This design was run with a modified .lib file in place of the original IHP SG13G2 PDK's. Gate delays, capacitances and power were changed (see the excerpt below), so these are not the results of the original IHP SG13G2. The PDK's .lef, .gds and wire RC files are unchanged.

<file path="src/rtl/stream_tx_scheduler_pkg.sv">
`default_nettype none
// ============================================================================
// Module   : stream_tx_scheduler_pkg
// Purpose  : Shared definitions for the stream transmit scheduler: default
//            widths, header tag, FSM state encoding and the frame byte-count
//            helper.
// Revision : 1.0  initial release
// ============================================================================
package stream_tx_scheduler_pkg;

    // Default geometry of the ion capture streams
    localparam int c_def_n_streams = 8;
    localparam int c_def_frame_w   = 110;
    localparam int c_def_sel_w     = 3;

    // Upper bits of the header byte; the granted stream index is OR-ed into
    // the low bits.
    localparam logic [7:0] c_header_tag = 8'hA0;

    typedef enum logic [1:0] {
        ST_IDLE    = 2'd0,
        ST_HEADER  = 2'd1,
        ST_PAYLOAD = 2'd2
    } state_t;

    // Number of payload bytes needed to carry one frame (rounded up)
    function automatic int nbytes(input int frame_w);
        return (frame_w + 7) / 8;
    endfunction

endpackage
`default_nettype wire

</file>
<file path="src/rtl/stream_tx_scheduler_rr_picker.sv">
`default_nettype none
// ============================================================================
// Module   : stream_tx_scheduler_rr_picker
// Purpose  : Combinational round-robin picker. Returns the first asserted
//            request found when searching ptr, ptr+1, ... modulo N_STREAMS.
// Ports    : req  - per-stream request flags
//            ptr  - highest-priority stream index
//            any  - at least one request asserted
//            idx  - index of the chosen request (0 when none)
// Revision : 1.0  initial release
// ============================================================================
module stream_tx_scheduler_rr_picker
    import stream_tx_scheduler_pkg::*;
#(
    parameter int N_STREAMS = c_def_n_streams,
    parameter int SEL_W     = c_def_sel_w
) (
    input  logic [N_STREAMS-1:0] req,
    input  logic [SEL_W-1:0]     ptr,
    output logic                 any,
    output logic [SEL_W-1:0]     idx
);

    logic [SEL_W-1:0] w_cand;

    // Walk from the farthest offset down to offset 0 so the nearest request
    // to ptr is the last one written and therefore wins. N_STREAMS is a
    // power of two, so SEL_W-bit addition wraps modulo N_STREAMS for free.
    always_comb begin
        any    = 1'b0;
        idx    = '0;
        w_cand = '0;
        for (int i = N_STREAMS - 1; i >= 0; i--) begin
            w_cand = ptr + SEL_W'(i);
            if (req[w_cand]) begin
                any = 1'b1;
                idx = w_cand;
            end
        end
    end

endmodule
`default_nettype wire

</file>
<file path="src/rtl/stream_tx_scheduler.sv">
`default_nettype none
// ============================================================================
// Module   : stream_tx_scheduler
// Purpose  : Round-robin scheduler sharing one byte-wide transmit path among
//            the sensor streams. Grants one ready stream at a time, latches
//            its frame and sends a header byte followed by the frame bytes,
//            most-significant byte first.
// Ports    : clock/reset          - clock, synchronous active-high reset
//            enable               - allow new grants
//            ready/frames         - per-stream flags and packed frames
//            ack                  - one-cycle grant pulse, one-hot
//            sel/busy             - granted stream index, frame in progress
//            tx_byte/tx_valid/tx_ready - byte stream to the transmitter
//            frame_count          - frames fully sent (wrapping)
// Revision : 1.0  initial release
// ============================================================================
module stream_tx_scheduler
    import stream_tx_scheduler_pkg::*;
#(
    parameter int N_STREAMS = c_def_n_streams,
    parameter int FRAME_W   = c_def_frame_w,
    parameter int SEL_W     = c_def_sel_w
) (
    input  logic                         clock,
    input  logic                         reset,
    input  logic                         enable,
    input  logic [N_STREAMS-1:0]         ready,
    input  logic [N_STREAMS*FRAME_W-1:0] frames,
    output logic [N_STREAMS-1:0]         ack,
    output logic [SEL_W-1:0]             sel,
    output logic                         busy,
    output logic [7:0]                   tx_byte,
    output logic                         tx_valid,
    input  logic                         tx_ready,
    output logic [15:0]                  frame_count
);

    localparam int c_nbytes  = nbytes(FRAME_W);
    localparam int c_shift_w = c_nbytes * 8;
    localparam int c_cnt_w   = $clog2(c_nbytes + 1);

    // ---------------------------------------------------------------- state
    state_t                 r_state, w_state_nxt;
    logic [SEL_W-1:0]       r_ptr, w_ptr_nxt;
    logic [SEL_W-1:0]       r_sel, w_sel_nxt;
    logic [N_STREAMS-1:0]   r_ack, w_ack_nxt;
    logic                   r_busy, w_busy_nxt;
    logic [7:0]             r_tx_byte, w_tx_byte_nxt;
    logic                   r_tx_valid, w_tx_valid_nxt;
    logic [c_cnt_w-1:0]     r_cnt, w_cnt_nxt;
    logic [c_shift_w-1:0]   r_shift, w_shift_nxt;
    logic [15:0]            r_frame_count, w_frame_count_nxt;

    // --------------------------------------------------------- frame unpack
    logic [FRAME_W-1:0] w_frame_arr [N_STREAMS];

    for (genvar k = 0; k < N_STREAMS; k++) begin : g_unpack
        assign w_frame_arr[k] = frames[k*FRAME_W +: FRAME_W];
    end

    // --------------------------------------------------------------- picker
    logic             w_any;
    logic [SEL_W-1:0] w_idx;

    stream_tx_scheduler_rr_picker #(
        .N_STREAMS (N_STREAMS),
        .SEL_W     (SEL_W)
    ) u_picker (
        .req (ready),
        .ptr (r_ptr),
        .any (w_any),
        .idx (w_idx)
    );

    logic                 w_accept;
    logic [c_shift_w-1:0] w_shifted;

    assign w_accept  = r_tx_valid & tx_ready;
    assign w_shifted = r_shift << 8;

    // ------------------------------------------------ next-state / outputs
    always_comb begin
        w_state_nxt       = r_state;
        w_ptr_nxt         = r_ptr;
        w_sel_nxt         = r_sel;
        w_ack_nxt         = '0;
        w_busy_nxt        = r_busy;
        w_tx_byte_nxt     = r_tx_byte;
        w_tx_valid_nxt    = r_tx_valid;
        w_cnt_nxt         = r_cnt;
        w_shift_nxt       = r_shift;
        w_frame_count_nxt = r_frame_count;

        case (r_state)
            ST_IDLE: begin
                if (enable && w_any) begin
                    // Frame is zero-padded at the MSB end up to whole bytes
                    w_shift_nxt    = c_shift_w'(w_frame_arr[w_idx]);
                    w_sel_nxt      = w_idx;
                    w_ack_nxt      = N_STREAMS'(1) << w_idx;
                    w_busy_nxt     = 1'b1;
                    w_tx_valid_nxt = 1'b1;
                    w_tx_byte_nxt  = c_header_tag | 8'(w_idx);
                    w_state_nxt    = ST_HEADER;
                end
            end

            ST_HEADER: begin
                if (w_accept) begin
                    w_tx_byte_nxt = r_shift[c_shift_w-1 -: 8];
                    w_cnt_nxt     = '0;
                    w_state_nxt   = ST_PAYLOAD;
                end
            end

            ST_PAYLOAD: begin
                if (w_accept) begin
                    if (r_cnt == c_cnt_w'(c_nbytes - 1)) begin
                        w_tx_valid_nxt    = 1'b0;
                        w_busy_nxt        = 1'b0;
                        w_frame_count_nxt = r_frame_count + 16'd1;
                        // Granted stream drops to lowest priority next round
                        w_ptr_nxt         = r_sel + 1'b1;
                        w_state_nxt       = ST_IDLE;
                    end else begin
                        w_shift_nxt   = w_shifted;
                        w_tx_byte_nxt = w_shifted[c_shift_w-1 -: 8];
                        w_cnt_nxt     = r_cnt + 1'b1;
                    end
                end
            end

            default: begin
                w_state_nxt    = ST_IDLE;
                w_busy_nxt     = 1'b0;
                w_tx_valid_nxt = 1'b0;
            end
        endcase
    end

    // ------------------------------------------------------- state register
    always_ff @(posedge clock) begin
        if (reset) begin
            r_state       <= ST_IDLE;
            r_ptr         <= '0;
            r_sel         <= '0;
            r_ack         <= '0;
            r_busy        <= 1'b0;
            r_tx_byte     <= '0;
            r_tx_valid    <= 1'b0;
            r_cnt         <= '0;
            r_shift       <= '0;
            r_frame_count <= '0;
        end else begin
            r_state       <= w_state_nxt;
            r_ptr         <= w_ptr_nxt;
            r_sel         <= w_sel_nxt;
            r_ack         <= w_ack_nxt;
            r_busy        <= w_busy_nxt;
            r_tx_byte     <= w_tx_byte_nxt;
            r_tx_valid    <= w_tx_valid_nxt;
            r_cnt         <= w_cnt_nxt;
            r_shift       <= w_shift_nxt;
            r_frame_count <= w_frame_count_nxt;
        end
    end

    assign ack         = r_ack;
    assign sel         = r_sel;
    assign busy        = r_busy;
    assign tx_byte     = r_tx_byte;
    assign tx_valid    = r_tx_valid;
    assign frame_count = r_frame_count;

endmodule
`default_nettype wire

</file>
<file path="config.mk">
export PLATFORM = ihp-sg13g2
export DESIGN_NAME = stream_tx_scheduler
export DESIGN_NICKNAME = d
export VERILOG_FILES = /design/src/rtl/stream_tx_scheduler_pkg.sv /design/src/rtl/stream_tx_scheduler_rr_picker.sv /design/src/rtl/stream_tx_scheduler.sv
export SDC_FILE = /design/constraint.sdc
export NUM_CORES = 1
export LEC_CHECK = 0
export ABC_AREA = 1
export BUFFER_PORTS_ARGS = -buffer_cell sg13g2_buf_2
export CAP_MARGIN = 20
export CORE_MARGIN = 24
export CORE_UTILIZATION = 50
export CTS_BUF_LIST = sg13g2_buf_16
export DETAILED_ROUTE_END_ITERATION = 8
export LIB_FILES = /design/modified/sg13g2_stdcell_typ_1p20V_25C.lib
export PLACE_DENSITY = 0.87
export SLEW_MARGIN = 10
export SYNTH_ARGS = -nofsm -noshare
export SYNTH_HDL_FRONTEND = slang
export SYNTH_SLANG_ARGS = --single-unit
</file>
<file path="constraint.sdc">
create_clock -name clock -period 3.35 [get_ports clock]
set_clock_uncertainty 0.15 [all_clocks]
set_input_delay 0.1675 -clock clock [delete_from_list [all_inputs] [get_ports clock]]
set_output_delay 0.1675 -clock clock [all_outputs]
set_load 0.01 [all_outputs]
</file>
<file path="ihp-sg13g2_excerpts/config.mk">
# Some lines of ihp-sg13g2/config.mk
# A value set with ?= is a default, which the design's own settings replace.
export DONT_USE_CELLS += \
sg13g2_lgcp_1 \
sg13g2_sighold \
sg13g2_slgcp_1 \
sg13g2_dfrbp_2
export IO_PLACER_V ?= Metal2
export IO_PLACER_H ?= Metal3
export MIN_ROUTING_LAYER    ?= Metal2
export MAX_ROUTING_LAYER    ?= Metal5
</file>
<file path="ihp-sg13g2_excerpts/tech.lef">
# Some lines of ihp-sg13g2/lef/sg13g2_tech.lef
LAYER Metal2
  TYPE ROUTING ;
  DIRECTION VERTICAL ;
  PITCH 0.48 ;
  WIDTH 0.20 ;
END Metal2
LAYER Metal3
  TYPE ROUTING ;
  DIRECTION HORIZONTAL ;
  PITCH 0.42 ;
  WIDTH 0.20 ;
END Metal3
LAYER Metal4
  TYPE ROUTING ;
  DIRECTION VERTICAL ;
  PITCH 0.48 ;
  WIDTH 0.20 ;
END Metal4
LAYER Metal5
  TYPE ROUTING ;
  DIRECTION HORIZONTAL ;
  PITCH 0.42 ;
  WIDTH 0.20 ;
END Metal5
# Some lines of ihp-sg13g2/lef/sg13g2_stdcell.lef
SITE CoreSite
  CLASS CORE ;
  SIZE 0.48 BY 3.78 ;
END CoreSite
</file>
<file path="ihp-sg13g2_excerpts/setRC.tcl">
# Some lines of ihp-sg13g2/setRC.tcl
# kohm/um and pF/um, for estimates until the routed wires are extracted.
set_layer_rc -layer Metal2 -resistance 2.53519E-03 -capacitance 1.69121E-04
set_layer_rc -layer Metal3 -resistance 1.54329E-03 -capacitance 1.82832E-04
set_layer_rc -layer Metal4 -resistance 6.31424E-04 -capacitance 1.66454E-04
set_layer_rc -layer Metal5 -resistance 6.84051E-04 -capacitance 8.57431E-05
set_wire_rc -signal -resistance 2.07259E-03 -capacitance 1.73072E-04
set_wire_rc -clock -resistance 2.48603E-03 -capacitance 1.44812E-04
</file>
<file path="ihp-sg13g2_excerpts/modified/cells.lib">
/* modified .lib (not the original values) */
/* Excerpt of the modified library that the flow read. It holds, for a selection of cell families,
   the type with the most total area after synthesis (run 1). It also covers part of the worst setup
   path after synthesis (run 1). Delay tables are given for some arcs of that path, cut to the rows
   and columns near its slews and loads. Where several tables fit an arc's edges, the slowest sets
   its delay; tables that set no delay on this path are left out. The other tables are samples, cut
   to their first index points. Everything else is left out. */
/* /design/modified/sg13g2_stdcell_typ_1p20V_25C.lib (modified) */
library (sg13g2_stdcell_typ_1p20V_25C) {
  delay_model : table_lookup;
  capacitive_load_unit (1,pf);
  leakage_power_unit : "1pW";
  time_unit : "1ns";
  voltage_unit : "1V";
  nom_voltage : 1.2;
  power_lut_template (POWER_7x7ds1) {
    variable_1 : input_transition_time;
    variable_2 : total_output_net_capacitance;
  }
  lu_table_template (TIMING_DELAY_7x7ds1) {
    variable_1 : input_net_transition;
    variable_2 : total_output_net_capacitance;
  }
  power_lut_template (passive_POWER_7x1ds1) {
    variable_1 : input_transition_time;
  }
  cell (sg13g2_a21oi_1) {
    area : 9.072;
    cell_leakage_power : 121.346;
    pin (Y) {
      direction : "output";
      function : "!((A1*A2)+B1)";
      timing () {
        related_pin : "A1";
        timing_sense : negative_unate;
        timing_type : combinational;
        cell_rise (TIMING_DELAY_7x7ds1) {
          index_1 ("0.0186, 0.0966");
          index_2 ("0.001, 0.0234");
          values ( \
            "0.0501939, 0.191212", \
            "0.0777331, 0.225943" \
          );
        }
      }
    }
    pin (A1) {
      direction : "input";
      capacitance : 0.00397837;
      rise_capacitance : 0.00394141;
      fall_capacitance : 0.00401533;
    }
    pin (A2) {
      direction : "input";
      capacitance : 0.00402533;
      rise_capacitance : 0.00408648;
      fall_capacitance : 0.00396417;
    }
    pin (B1) {
      direction : "input";
      capacitance : 0.00379934;
      rise_capacitance : 0.00389242;
      fall_capacitance : 0.00370628;
    }
  }
  cell (sg13g2_buf_16) {
    area : 45.36;
    pin (X) {
      direction : "output";
      function : "A";
      timing () {
        related_pin : "A";
        timing_sense : positive_unate;
        timing_type : combinational;
        cell_rise (TIMING_DELAY_7x7ds1) {
          index_1 ("0.0186, 0.0966, 0.174, 0.3294");
          index_2 ("0.001, 0.3744");
          values ( \
            "0.0777977, 0.180619", \
            "0.130118, 0.234599", \
            "0.164056, 0.271339", \
            "0.213409, 0.32661" \
          );
        }
      }
    }
    pin (A) {
      direction : "input";
      capacitance : 0.0257453;
      rise_capacitance : 0.0261771;
      fall_capacitance : 0.0253136;
    }
  }
  cell (sg13g2_buf_8) {
    area : 23.5872;
    cell_leakage_power : 658.056;
    pin (X) {
      direction : "output";
      function : "A";
    }
    pin (A) {
      direction : "input";
      capacitance : 0.0129343;
      rise_capacitance : 0.0131504;
      fall_capacitance : 0.0127183;
    }
  }
  cell (sg13g2_dfrbpq_1) {
    area : 48.9888;
    cell_leakage_power : 765.774;
    pin (Q) {
      direction : "output";
      function : "IQ";
      timing () {
        related_pin : "CLK";
        timing_sense : non_unate;
        timing_type : rising_edge;
        cell_rise (TIMING_DELAY_7x7ds1) {
          index_1 ("0.0186, 0.0966");
          index_2 ("0.039, 0.0648");
          values ( \
            "0.339036, 0.43103", \
            "0.388012, 0.479547" \
          );
        }
      }
    }
    pin (CLK) {
      direction : "input";
      capacitance : 0.00401604;
      rise_capacitance : 0.00430556;
      fall_capacitance : 0.00367826;
      internal_power () {
        rise_power (passive_POWER_7x1ds1) {
          index_1 ("0.0186, 0.0966");
          values ( \
            "0.0102735, 0.00991427" \
          );
        }
      }
    }
    pin (D) {
      direction : "input";
      capacitance : 0.00205845;
      rise_capacitance : 0.00204382;
      fall_capacitance : 0.00207309;
    }
    pin (RESET_B) {
      direction : "input";
      capacitance : 0.00737566;
      rise_capacitance : 0.00739006;
      fall_capacitance : 0.00736365;
    }
    ff (IQ,IQN) {
      clear : "RESET_B'";
      clocked_on : "CLK";
      next_state : "D";
    }
  }
  cell (sg13g2_inv_1) {
    area : 5.4432;
    cell_leakage_power : 68.0435;
    pin (Y) {
      direction : "output";
      function : "!(A)";
    }
    pin (A) {
      direction : "input";
      capacitance : 0.00312552;
      rise_capacitance : 0.00318193;
      fall_capacitance : 0.00306912;
    }
  }
  cell (sg13g2_inv_8) {
    area : 18.144;
    pin (Y) {
      direction : "output";
      function : "!(A)";
      timing () {
        related_pin : "A";
        timing_sense : negative_unate;
        timing_type : combinational;
        cell_rise (TIMING_DELAY_7x7ds1) {
          index_1 ("0.0186, 0.0966, 0.174");
          index_2 ("0.001, 0.1872");
          values ( \
            "0.0179649, 0.0930907", \
            "0.0330546, 0.139716", \
            "0.0402636, 0.176729" \
          );
        }
      }
    }
    pin (A) {
      direction : "input";
      capacitance : 0.0244713;
      rise_capacitance : 0.0249088;
      fall_capacitance : 0.0240337;
    }
  }
  cell (sg13g2_nand2_1) {
    area : 7.2576;
    cell_leakage_power : 82.0581;
    pin (Y) {
      direction : "output";
      function : "!(A*B)";
      timing () {
        related_pin : "A";
        timing_sense : negative_unate;
        timing_type : combinational;
        cell_fall (TIMING_DELAY_7x7ds1) {
          index_1 ("0.0186, 0.0966");
          index_2 ("0.001, 0.0234");
          values ( \
            "0.0328627, 0.135315", \
            "0.057695, 0.180503" \
          );
        }
      }
      internal_power () {
        related_pin : "B";
        rise_power (POWER_7x7ds1) {
          index_1 ("0.0186, 0.0966");
          index_2 ("0.001, 0.0234, 0.039");
          values ( \
            "0.00186061, 0.00200133, 0.00197779", \
            "0.0017151, 0.00187149, 0.00187645" \
          );
        }
      }
    }
    pin (A) {
      direction : "input";
      capacitance : 0.00366513;
      rise_capacitance : 0.0037181;
      fall_capacitance : 0.00361216;
    }
    pin (B) {
      direction : "input";
      capacitance : 0.00378221;
      rise_capacitance : 0.00393196;
      fall_capacitance : 0.00363245;
    }
  }
  cell (sg13g2_nor2b_1) {
    area : 9.072;
    cell_leakage_power : 186.269;
    pin (Y) {
      direction : "output";
      function : "!(A+!B_N)";
      internal_power () {
        related_pin : "B_N";
        rise_power (POWER_7x7ds1) {
          index_1 ("0.0186, 0.0966, 0.174");
          index_2 ("0.001, 0.0234");
          values ( \
            "0.00375462, 0.00389855", \
            "0.00366889, 0.00385312", \
            "0.00364019, 0.0038094" \
          );
        }
      }
    }
    pin (A) {
      direction : "input";
      capacitance : 0.00312812;
      rise_capacitance : 0.0032072;
      fall_capacitance : 0.00304905;
    }
    pin (B_N) {
      direction : "input";
      capacitance : 0.00242455;
      rise_capacitance : 0.00245686;
      fall_capacitance : 0.00239224;
    }
  }
  cell (sg13g2_nor3_1) {
    area : 9.072;
    pin (Y) {
      direction : "output";
      function : "!(A+B+C)";
      timing () {
        related_pin : "C";
        timing_sense : negative_unate;
        timing_type : combinational;
        cell_fall (TIMING_DELAY_7x7ds1) {
          index_1 ("0.0186, 0.0966");
          index_2 ("0.001, 0.0234");
          values ( \
            "0.021239, 0.0652432", \
            "0.0422068, 0.106304" \
          );
        }
      }
    }
    pin (A) {
      direction : "input";
      capacitance : 0.00322175;
      rise_capacitance : 0.00317804;
      fall_capacitance : 0.00326545;
    }
    pin (B) {
      direction : "input";
      capacitance : 0.00323382;
      rise_capacitance : 0.00322354;
      fall_capacitance : 0.00324411;
    }
    pin (C) {
      direction : "input";
      capacitance : 0.00310167;
      rise_capacitance : 0.00318451;
      fall_capacitance : 0.00301883;
    }
  }
  cell (sg13g2_o21ai_1) {
    area : 9.072;
    cell_leakage_power : 231.751;
    pin (Y) {
      direction : "output";
      function : "!((A1+A2)*B1)";
      timing () {
        related_pin : "A1";
        timing_sense : negative_unate;
        timing_type : combinational;
        cell_rise (TIMING_DELAY_7x7ds1) {
          index_1 ("0.0186, 0.0966");
          index_2 ("0.001, 0.0234, 0.039");
          values ( \
            "0.0795414, 0.266116, 0.393871", \
            "0.113464, 0.304678, 0.43277" \
          );
        }
      }
    }
    pin (A1) {
      direction : "input";
      capacitance : 0.00424815;
      rise_capacitance : 0.00436487;
      fall_capacitance : 0.00413144;
    }
    pin (A2) {
      direction : "input";
      capacitance : 0.00420916;
      rise_capacitance : 0.0044447;
      fall_capacitance : 0.00397361;
    }
    pin (B1) {
      direction : "input";
      capacitance : 0.00404413;
      rise_capacitance : 0.00415752;
      fall_capacitance : 0.00393075;
    }
  }
  cell (sg13g2_or2_1) {
    area : 9.072;
    cell_leakage_power : 176.938;
    pin (X) {
      direction : "output";
      function : "(A+B)";
      timing () {
        related_pin : "A";
        timing_sense : positive_unate;
        timing_type : combinational;
        cell_rise (TIMING_DELAY_7x7ds1) {
          index_1 ("0.0186, 0.0966");
          index_2 ("0.001, 0.0234");
          values ( \
            "0.0450934, 0.0978728", \
            "0.0748243, 0.128022" \
          );
        }
      }
    }
    pin (A) {
      direction : "input";
      capacitance : 0.00320937;
      rise_capacitance : 0.00319709;
      fall_capacitance : 0.00322165;
    }
    pin (B) {
      direction : "input";
      capacitance : 0.00298626;
      rise_capacitance : 0.00305365;
      fall_capacitance : 0.00291885;
    }
  }
  cell (sg13g2_tiehi) {
    area : 7.2576;
    cell_leakage_power : 90.0025;
    pin (L_HI) {
      direction : "output";
      function : "1";
    }
  }
  cell (sg13g2_xnor2_1) {
    area : 14.5152;
    cell_leakage_power : 251.249;
    pin (Y) {
      direction : "output";
      function : "!(A^B)";
      timing () {
        related_pin : "A";
        timing_sense : positive_unate;
        timing_type : combinational;
        when : "B";
        cell_rise (TIMING_DELAY_7x7ds1) {
          index_1 ("0.0186, 0.0966");
          index_2 ("0.001, 0.0234");
          values ( \
            "0.0627153, 0.121177", \
            "0.0893626, 0.148671" \
          );
        }
      }
    }
    pin (A) {
      direction : "input";
      capacitance : 0.00607153;
      rise_capacitance : 0.00610738;
      fall_capacitance : 0.00603569;
    }
    pin (B) {
      direction : "input";
      capacitance : 0.00549537;
      rise_capacitance : 0.00551838;
      fall_capacitance : 0.00547237;
    }
  }
}
</file>
(results with the modified .lib)
* Word level (Yosys, flattened, before mapping)
Cells that the tools add are included.
Word-level totals: flip-flop bits (word level) 157, bits in latches 0, RAM bits 0, bits in read-only memories 0, input port bits 892, memories 0
Operators by class: $add $sub $neg 10, multipliers 0, divide/modulo/power cells 0, $lt $le $gt $ge 9, equal/unequal tests 8, shifts and indexed selects 1, mux-type cells 57, bitwise gates (word level) 5, reductions and logical operators 13
Operators by type and width (count):
- 2-to-1 mux 112 bit | 3
- binary-select mux 110 bit (select 3 bit) | 1
- one-hot mux 112 bit (2 select lines) | 1
- 2-to-1 mux 110 bit | 2
- less-than comparator 3 x 4 -> 1 bit (second input constant) | 8
- 2-to-1 mux 8 bit | 4
- binary-select mux 1 bit (select 3 bit) | 8
- 2-to-1 mux 3 bit | 8
- one-hot mux 8 bit (3 select lines) | 1
- 2-to-1 mux 1 bit | 19
- adder 16 x 1 -> 16 bit (second input constant) | 1
- AND reduction 4 bit | 4
- adder 3 bit (second input constant) | 4
- 2-to-1 mux 4 bit | 3
- inequality test 2 bit (second input constant) | 5
- 2-to-1 mux 2 bit | 4
- one-hot mux 4 bit (2 select lines) | 1
- left shift 1 x 3 -> 8 bit (first input constant) | 1
- adder 3 x 1 -> 3 bit (second input constant) | 2
- adder 3 x 2 -> 3 bit (second input constant) | 2
- one-hot mux 2 bit (3 select lines) | 1
- AND reduction 5 bit | 1
- adder 4 x 1 -> 4 bit (second input constant) | 1
- equality test 4 bit (second input constant) | 1
- 14 further kinds | 17

* Depth between registers and ports, before layout
Gate-level depths: netlist (run 1).
depth in word-level cells 17, mapped depth 32, depth with buffers taken out 26

* Modules after synthesis
Synthesis (run 1) repeated with hierarchy kept, for this count alone.
Unflattened totals: cell total of the unflattened synthesis 1880, area, all modules 24184.5 sq um
Modules (own cells, without submodules):
- stream_tx_scheduler | times used 1, cells an instance 1729, area an instance 22825.5 sq um
- stream_tx_scheduler_rr_picker | times used 1, cells an instance 151, area an instance 1359.0 sq um

* Worst setup path before layout (run 1)
Ideal clock, no wire load.
path kind register to register, start point register r_ptr[0], end point register r_shift[103], setup time 150 ps, arrival 2659 ps, setup slack 390 ps, cell stages (with the launch flop) 31, buffers on the path 7, period minus slack after synthesis 2960 ps, cell sequence dfrbpq_1 > buf_16 > xnor2_1 > buf_4 > nor2_1 > nor2_2 > nand2_1 > nand2_2 > nor3_1 > nor2_2 > nor2b_2 > nor2_2 > nor2b_2 > nor2b_2 > nor2b_2 > buf_8 > nor2b_2 > buf_16 > nor2_2 > buf_8 > inv_8 > buf_16 > buf_16 > nor2b_2 > nor2_1 > nor2b_1 > nor2_2 > nor2b_2 > nor2b_2 > nor2b_1 > nor2b_2
On the way: word-level cells in the longest chain between the ends 17, elaborated cells on any way between the ends 48, classes of those cells add/sub (7); eq/ne (1); mux (37); bitwise (1); reduce/logical (2)
Ends and longest elaborated chain:
- start, declared | line stream_tx_scheduler.sv:44 | logic [SEL_W-1:0] r_ptr, w_ptr_nxt;
- start signal, assigned | line stream_tx_scheduler.sv:156 | r_ptr <= w_ptr_nxt;
- adder 3 bit | line stream_tx_scheduler_rr_picker.sv:34 | w_cand = ptr + SEL_W'(i);
- binary-select mux 1 bit (select 3 bit) | line stream_tx_scheduler_rr_picker.sv:35 | if (req[w_cand]) begin
- 2-to-1 mux 1 bit (implied by the code) | line stream_tx_scheduler_rr_picker.sv:35
- 2-to-1 mux 3 bit (8 in a row) | line stream_tx_scheduler_rr_picker.sv:35
- NOT 3 -> 4 bit (implied by the code) | line stream_tx_scheduler.sv:98 | w_shift_nxt = c_shift_w'(w_frame_arr[w_idx]);
- binary-select mux 110 bit (select 3 bit) | line stream_tx_scheduler.sv:98
- 2-to-1 mux 110 bit (implied by the code) (2 in a row) | line stream_tx_scheduler.sv:98
- 2-to-1 mux 112 bit | line stream_tx_scheduler.sv:96 | if (enable && w_any) begin
- one-hot mux 112 bit (2 select lines) | line stream_tx_scheduler.sv:94 | case (r_state)
- end signal, assigned | line stream_tx_scheduler.sv:163 | r_shift <= w_shift_nxt;
- end, declared | line stream_tx_scheduler.sv:51 | logic [c_shift_w-1:0] r_shift, w_shift_nxt;
Parallel ways exist; a longest one is shown, timed or not. The select of a mux whose other input is x is not followed. A chain may end at the register's enable or synchronous reset.

* Final worst setup path (run 1)
start point register r_ptr[0], end point register r_shift[82]
The elaborated chain is that of the path after synthesis.

* Use of the excerpt's cells after synthesis (run 1)
Cells by type:
- dfrbpq_1 | count 157, total area 7691.2 sq um
- nor2b_1 | count 571, total area 5180.1 sq um
- nand2_1 | count 437, total area 3171.6 sq um
- inv_1 | count 451, total area 2454.9 sq um
- nor3_1 | count 236, total area 2141.0 sq um
- buf_8 | count 71, total area 1674.7 sq um
- buf_16 | count 32, total area 1451.5 sq um
- a21oi_1 | count 145, total area 1315.4 sq um
- o21ai_1 | count 34, total area 308.4 sq um
- xnor2_1 | count 5, total area 72.6 sq um
- inv_8 | count 3, total area 54.4 sq um
- or2_1 | count 1, total area 9.1 sq um
- tiehi | count 1, total area 7.3 sq um
- other types (19) | count 1414, total area 13683.8 sq um
- all cells | count 3558, total area 39216.0 sq um

* Worst setup path after synthesis (run 1), arc by arc
Ideal clock, no wire load.
Start of the path: path kind register to register, launch clock arrival 0.0000 ns
Arc by arc:
- dfrbpq_1 | timing arc CLK -> Q, edge in and out rise -> rise, input transition 0.0000 ns, fanout 3, load 0.0518 pF, arc delay 0.3730 ns, output arrival 0.3730 ns
- buf_16 | timing arc A -> X, edge in and out rise -> rise, input transition 0.2775 ns, fanout 10, load 0.0387 pF, arc delay 0.2082 ns, output arrival 0.5811 ns
- xnor2_1 | timing arc A -> Y, edge in and out rise -> rise, input transition 0.0495 ns, fanout 1, load 0.0058 pF, arc delay 0.0860 ns, output arrival 0.6671 ns
- buf_4 | timing arc A -> X, edge in and out rise -> rise, input transition 0.0853 ns, fanout 9, load 0.0384 pF, arc delay 0.1910 ns, output arrival 0.8581 ns
- nor2_1 | timing arc A -> Y, edge in and out rise -> fall, input transition 0.0786 ns, fanout 2, load 0.0116 pF, arc delay 0.0687 ns, output arrival 0.9268 ns
- nor2_2 | timing arc B -> Y, edge in and out fall -> rise, input transition 0.0504 ns, fanout 2, load 0.0074 pF, arc delay 0.0540 ns, output arrival 0.9808 ns
- nand2_1 | timing arc A -> Y, edge in and out rise -> fall, input transition 0.0480 ns, fanout 1, load 0.0070 pF, arc delay 0.0715 ns, output arrival 1.0522 ns
- nand2_2 | timing arc B -> Y, edge in and out fall -> rise, input transition 0.0688 ns, fanout 2, load 0.0064 pF, arc delay 0.0538 ns, output arrival 1.1060 ns
- nor3_1 | timing arc C -> Y, edge in and out rise -> fall, input transition 0.0392 ns, fanout 1, load 0.0063 pF, arc delay 0.0384 ns, output arrival 1.1444 ns
- nor2_2 | timing arc A -> Y, edge in and out fall -> rise, input transition 0.0369 ns, fanout 1, load 0.0062 pF, arc delay 0.0542 ns, output arrival 1.1986 ns
- nor2b_2 | timing arc A -> Y, edge in and out rise -> fall, input transition 0.0408 ns, fanout 1, load 0.0063 pF, arc delay 0.0292 ns, output arrival 1.2278 ns
- nor2_2 | timing arc A -> Y, edge in and out fall -> rise, input transition 0.0246 ns, fanout 1, load 0.0062 pF, arc delay 0.0507 ns, output arrival 1.2785 ns
- [... 7 more ...]
- buf_8 | timing arc A -> X, edge in and out fall -> fall, input transition 0.0355 ns, fanout 10, load 0.0947 pF, arc delay 0.1448 ns, output arrival 1.9665 ns
- inv_8 | timing arc A -> Y, edge in and out fall -> rise, input transition 0.0706 ns, fanout 1, load 0.0262 pF, arc delay 0.0410 ns, output arrival 2.0075 ns
- buf_16 | timing arc A -> X, edge in and out rise -> rise, input transition 0.0330 ns, fanout 9, load 0.2126 pF, arc delay 0.1459 ns, output arrival 2.1534 ns
- buf_16 | timing arc A -> X, edge in and out rise -> rise, input transition 0.0923 ns, fanout 10, load 0.0624 pF, arc delay 0.1444 ns, output arrival 2.2978 ns
- nor2b_2 | timing arc A -> Y, edge in and out rise -> fall, input transition 0.0451 ns, fanout 1, load 0.0030 pF, arc delay 0.0263 ns, output arrival 2.3240 ns
- nor2_1 | timing arc B -> Y, edge in and out fall -> rise, input transition 0.0199 ns, fanout 1, load 0.0025 pF, arc delay 0.0396 ns, output arrival 2.3636 ns
- nor2b_1 | timing arc B_N -> Y, edge in and out rise -> rise, input transition 0.0350 ns, fanout 1, load 0.0062 pF, arc delay 0.0972 ns, output arrival 2.4608 ns
- nor2_2 | timing arc A -> Y, edge in and out rise -> fall, input transition 0.0648 ns, fanout 1, load 0.0059 pF, arc delay 0.0415 ns, output arrival 2.5023 ns
- nor2b_2 | timing arc A -> Y, edge in and out fall -> rise, input transition 0.0260 ns, fanout 1, load 0.0062 pF, arc delay 0.0431 ns, output arrival 2.5454 ns
- nor2b_2 | timing arc A -> Y, edge in and out rise -> fall, input transition 0.0405 ns, fanout 1, load 0.0030 pF, arc delay 0.0252 ns, output arrival 2.5706 ns
- nor2b_1 | timing arc A -> Y, edge in and out fall -> rise, input transition 0.0210 ns, fanout 1, load 0.0062 pF, arc delay 0.0598 ns, output arrival 2.6303 ns
- nor2b_2 | timing arc A -> Y, edge in and out rise -> fall, input transition 0.0624 ns, fanout 1, load 0.0021 pF, arc delay 0.0290 ns, output arrival 2.6593 ns
End of the path: arrival 2.6593 ns, required time 3.0496 ns, setup slack 0.3903 ns

(results with the modified .lib)
==> out/metrics.yaml, run 1 <==
outcome:
  outcome: "finished, violations left"
  violations: "max-fanout violations"
global_route:
  grt_max_degree: 17
  grt_overflow_total: 0
  grt_usage_pct: 21.2
  grt_first_pass_wirelength_um: 250000
  grt_pass1_vias: 29765
  antenna_found_initial: 3
floorplanning:
  io_pins: 929
  start_util_pct: 50.8
  die_w_um: 328
  die_area_um2: 108000
  rows: 73
  core_um2: 77200
  die_h_um: 328
  tap_cells: 0
logic_synthesis:
  synth_compound_area_share_pct: 4.73
  ys_ff_latch: 157
  synthesis.area_um2: 39200
  syn_area_per_cell_um2: 11.0
  synth_mux_area_share_pct: 0
  ys_types: 32
  synth_comb_area_leader: "simple AND/OR/NAND/NOR gates"
  yosysWarnings: 1
  synth_cells: 3558
  synth-simple-area-share_pct: 57.7
  synth.yosys.seq_area_share_pct: 19.6
  yosys.area_share.xor_xnor_pct: 0.259
timing:
  hold_slack_ns: 0.0450
  max_freq_mhz: 305
  fin_crit_sh_pct: 97.8
  min_period_ns: 3.27
  finalMaxSlewViolations: 0
  drv_fanout: 1
  hold_viol: 0
  finalSetupViolations: 0
  tightest_slew_ns: 0.434
  maxSlewHeadroom_pct: 82.7
  fin_tns_setup_ns: 0
  rsz0062_at_grt: "true"
worst_setup_path:
  cpPeakStageDelay_ns: 0.34
  cp_slowest_cell: "dfrbpq_2"
  cp-start-kind: "flop"
  critPathMostFrequentCell: "nor2b_1"
  cp-end-kind: "flop"
  critPathMaxFanout: 8
  worstPathRequired_ns: 3.55
  critical_path_class: "reg2reg"
  worstPathArrival_ns: 3.48
min_path:
  hold_path.class: "in2reg"
layout:
  final_util_pct: 74.6
  drive_above_1_share_pct: 33.7
  finalNetCount: 6137
  fin_cells: 5247
  area_delta_synth_final_pct: 46.8
drt:
  routed_wl_um: 188000
  drtIter0Drc: 4351
  avgViaCountPerCell: 6.24
  routedWlPerCell_um: 35.8
  detail_route.first_pass.iterations: 6
  drc: 0
  ant_nets: 0
  num_vias: 32735
pwr:
  total_power_uw: 10000
  leakagePower_uw: 2.49
  vdd_drop_max_mv: 4.70
  power_density_nw_per_um2: 174
clocking:
  clkTransAtPathRegs_ns: 0.03
  cts.sinks: 157
  root_buffer: "buf_16"
  numCtsBuffers: 49
  cts_tree: "done"
  h-tree-depth: 5
  clockBufferDepth: 3
  clk_latency_ns: 0.50
flow_run:
  drv_cap: 0
place:
  dp_hpwl_um: 130000
  gp_congestion: 0.675
  dp.cells: 4795
  port_buffers: 928
## metrics by stage
stage	area, µm²	setup slack [ns]
6_report	57600	0.0750
5_1_grt	57600	-0.117
4_1_cts	56600	0.00135
3_5_place_dp	48000	-0.143
3_3_place_gp	48000	-0.0919
2_1_floorplan	40300	0.390
## area by class of cell
class	count	area (µm²)
flip-flops and latches	157	7690
tie cells	157	1140
diodes	1	5.44
fillers	3181	19600
multi-input cells	2707	24700
inverters	462	2590
repair buffers	1711	19200
clock buffers	49	2220
clock inverters	3	16.3
## critical path, delay by kind of cell, from the launching register on
family | cells | cell delay, ns
and+or+nand+nor | 23 | 1.83
buffers and inverters | 6 | 0.80
DFF | 1 | 0.34
## what timing repair did
action | CTS | global route
setup endpoints to repair | 104 | 119
resized for setup | 8 | 160
endpoints found under the hold margin | 113 | 0
pin swaps | 2 | 10
setup buffers | 4 | 17
hold buffers | 380 | 0
## where the power goes
| group | internal (µW) | switching (µW) |
|---|---|---|
| Clock | 1490 | 1070 |
| Combinational | 1870 | 2560 |
| Sequential | 2910 | 111 |
| Total | 6270 | 3740 |
## kinds of logic (layout without fill, tap and decap cells)
group | count (synthesis) | after routing
AO/OA/AOI/OAI | 198 | 198
XOR/XNOR | 7 | 7
buffers and inverters | 693 | 2225
flip-flops | 157 | 157
other | 1 | 158
AND/OR/NAND/NOR | 2502 | 2502
## layer usage
metal / track usage (%) / part of all wire (%) / vias to the layer above / routed length (µm)
Metal4: 7.48 / 19 / 354 / 34900
Metal1: - / - / 14002 / -
Metal5: 0.344 / 1.4 / - / 2540
Metal2: 48.8 / 41 / 14629 / 76900
Metal3: 30.7 / 39 / 3750 / 73400
## sequential cells by signal, summed over array words and instances (netlist names)
| register | count |
|---|---|
| sel | 3 |
| tx_byte | 8 |
| r_cnt | 4 |
| ack | 8 |
| r_shift | 112 |
| tx_valid | 1 |
| r_state | 2 |
| frame_count | 16 |
| r_ptr | 3 |
## cells in the mapped netlist (all sizes together)
library cell | n | area (µm²)
nand2b | 2 | 18.1
o21ai | 34 | 308
a221oi | 6 | 87.1
a21o | 2 | 25.4
inv | 462 | 2590
nand3 | 26 | 236
xnor2 | 5 | 72.6
tiehi | 1 | 7.26
dlygate4sd2 | 1 | 14.5
nor3 | 240 | 2210
xor2 | 2 | 29.0
nand2 | 448 | 3290
nor4 | 42 | 457
nand4 | 2 | 21.8
a21oi | 145 | 1320
dfrbpq | 157 | 7690
nor2 | 771 | 6130
a22oi | 11 | 119
nor2b | 970 | 10200
or2 | 1 | 9.07
buf | 230 | 4340
## worst paths after layout
path / to / cells after the start / startpoint / slack, ns
worst min-delay path: r_shift[107] / 7 / frames[327] / 0.04
worst max-delay path: r_shift[82] / 29 / r_ptr[0] / 0.08
worst max register to register: r_shift[82] / 29 / r_ptr[0] / 0.08
worst min register to register: tx_byte[3] / 2 / tx_byte[3] / 0.23
## cell usage in the layout (no fill, tap or decap), types with 42 or more instances in the layout
cell and n:
a21oi_1 144, buf_1 220, buf_16 54, buf_2 1011, buf_8 66, dfrbpq_1 155, dlygate4sd3_1 380, inv_1 454
nand2_1 435, nor2_1 617, nor2_2 154, nor2b_1 561, nor2b_2 409, nor3_1 224, nor4_1 42, tiehi 157
Power figures use the tool's default switching activity.
==> inputs of run 2 (changes only) <==
Settings changed: CORE_AREA set to 24 24 296 299, CORE_MARGIN 24 to unset, CORE_UTILIZATION 50 to unset, DIE_AREA set to 0 0 320 323, PLACE_DENSITY 0.87 to 0.7, SYNTH_HIERARCHICAL set to 1.
(results with the modified .lib)
==> run 2 against run 1 <==
Against the previous run: the flow finishes with violations (max-fanout violations, negative setup slack); register-to-register slack worse by 0.19 ns; critical path depth down 1; setup slack worse by 0.19 ns; critical path type unchanged; largest power group is now registers; highest routed layer unchanged.
==> out/metrics.yaml, run 2 <==
global_route:
  grt_max_degree: 17
  grt_pass1_vias: 24130
  grt_usage_pct: 18.7
  antenna_found_initial: 3
  grt_overflow_total: 0
  grt_first_pass_wirelength_um: 210000
place:
  pre_cts_slack_ns: -0.633
  dp.cells: 3144
  port_buffers: 928
  gp_congestion: 0.726
  dpl_cell_area_um2: 35800
  dp_hpwl_um: 117000
layout:
  final_common_cell: "buf_2"
  area_delta_synth_final_pct: 90.8
  largest_reg_flops: 112
  fillers: 3532
  drive_above_1_share_pct: 34.2
  design_area_um2: 46200
  fin_cells: 3661
  top_register: "r_shift"
  final_util_pct: 62.4
  finalNetCount: 4550
  multi_input_area_um2: 14300
  layout_common_cells: "buf_2 (1,008), dlygate4sd3_1 (449), nor2_1 (336), a221oi_1 (237), a22oi_1 (231)"
  seqCellArea_um2: 7690
floorplanning:
  die_w_um: 320
  core_um2: 73900
  die_area_um2: 103000
  die_h_um: 323
  tap_cells: 0
  rows: 72
  start_util_pct: 32.7
  io_pins: 929
pwr:
  p_sw_uw: 2890
  power_density_nw_per_um2: 178
  p_seq_share_pct: 36.3
  pwr-share-comb_pct: 32.5
  vdd_drop_max_mv: 7.38
  p_int_uw: 5310
  swShare_pct: 35.2
  leakagePower_uw: 3.09
  pwr-share-clk_pct: 31.2
  total_power_uw: 8210
drt:
  routedWlPerCell_um: 43.8
  avgViaCountPerCell: 6.92
  routed_wl_um: 160000
  detail_route.first_pass.iterations: 8
  ant_nets: 0
  num_vias: 25342
  drtIter0Drc: 3748
  drc: 0
timing:
  min_period_ns: 3.47
  tightest_slew_ns: 0.500
  max_freq_mhz: 288
  hold_viol: 0
  finalMaxSlewViolations: 0
  drv_fanout: 1
  maxSlewHeadroom_pct: 80.1
  fin_crit_sh_pct: 103
  finalSetupViolations: 4
  setup_ws_ns: -0.117
  rsz0062_at_grt: "true"
logic_synthesis:
  syn_area_per_cell_um2: 12.9
  ys_types: 33
  synthFlopType: "dfrbpq_1"
  ys_ff_latch: 157
  synth.yosys.seq_area_share_pct: 31.8
  synthDominantCellAreaShare_pct: 31.8
  yosysWarnings: 4
  synth_top_cell_by_area: "dfrbpq_1"
  synth_cells: 1880
  yosys.cell_count.top_type: "nor2_1"
  yosys-top-cells-count: "nor2_1 (340), a221oi_1 (237), a22oi_1 (231)"
  synthesis.area_um2: 24200
  yosys-top-cells-area: "dfrbpq_1 (32%), a221oi_1 (14%), a22oi_1 (10%)"
clocking:
  cts_tree: "done"
  numCtsBuffers: 49
  root_buffer: "buf_16"
  clk_latency_ns: 0.50
  h-tree-depth: 5
  clkTransAtPathRegs_ns: 0.03
  clockBufferDepth: 3
  cts.sinks: 157
outcome:
  violations: "max-fanout violations, negative setup slack"
  outcome: "finished, violations left"
worst_setup_path:
  cpPeakStageDelay_ns: 0.33
  cp_slowest_cell: "dfrbpq_2"
  critical_path_class: "reg2reg"
  cp-end-kind: "flop"
  critPathMaxFanout: 8
  critPathMostFrequentCell: "nor2b_2"
  worstPathRequired_ns: 3.54
  worstPathArrival_ns: 3.66
  cp-start-kind: "flop"
min_path:
  hold_path.class: "in2reg"
flow_run:
  drv_cap: 0
run 2: changes by cell type in the layout (fill, tap and decap cells not counted), moves of 69 or more:
cell,before,now
nor2b_2,409,7
a22oi_1,11,231
a221oi_1,6,237
nor2_2,154,28
nand2_1,435,140
nor3_1,224,59
nor2_1,617,336
dlygate4sd3_1,380,449
nor2b_1,561,90
inv_1,454,77
run 2: power by group through the flow:
stage,clock (µW),combinational [µW],sequential (µW)
after floorplan,0,1190,2950
after global placement,0,2130,3000
after detailed placement,0,2170,3010
after CTS,2590,2460,2980
after global routing,2670,2830,3010
final,2560,2660,2980
run 2: routing by layer:
metal / vias to the layer above / routed length, µm / track usage (%)
Metal4: 499 / 24700 / 5.23
Metal5: - / 4480 / 0.836
Metal1: 10481 / - / -
Metal2: 11470 / 64000 / 41.2
Metal3: 2892 / 67100 / 29.3
run 2: what timing repair did:
action / in CTS / in global routing
pin swaps: 9 / 20
hold buffers: 448 / 1
gates resized for setup: 34 / 113
endpoints found under the setup margin: 121 / 121
hold endpoints to repair: 101 / 1
setup buffers: 10 / 6
run 2: kinds of logic (layout without fill, tap and decap cells):
kind of cell	count (synthesis)	after routing	synth area share [%]
other cells	1	159	0.0300
compound gates	643	643	31.2
xor+xnor	8	8	0.480
flops	157	157	31.8
buf+inv	279	1902	9.40
simple gates	792	792	27.1
run 2: path summary, 6_finish.rpt:
check | slack [ns] | endpoint | start | cells past startpoint
max | -0.12 | r_shift[49] | r_ptr[0] | 28
min | 0.04 | r_shift[26] | frames[136] | 5
max reg2reg | -0.12 | r_shift[49] | r_ptr[0] | 28
min reg2reg | 0.22 | tx_byte[5] | tx_byte[5] | 2
run 2: layout make-up:
class,instances,share of cell area (%)
timing repair buffer,1761,43.8
multi-input combinational,1443,31.0
sequential,157,16.7
clock buffer,49,4.81
tie,157,2.47
inverter,89,1.19
clock inverter,3,0.0354
antenna,2,0.0236
run 2: metrics by stage:
stage	hold WS, ns	TNS, ns
floorplan	0.189	0
global placement	0.203	-4.02
detailed placement	0.205	-26.35
CTS	0.000268	0
global route	-0.00501	-10.05
finish	0.0393	-0.152
run 2: worst max-delay path, delay by kind of cell (launching register included):
family | cells | cell delay, ns
AO/OA/AOI/OAI | 3 | 0.55
XOR/XNOR | 1 | 0.20
buffers and inverters | 7 | 0.94
flip-flops | 1 | 0.33
AND/OR/NAND/NOR | 17 | 1.12
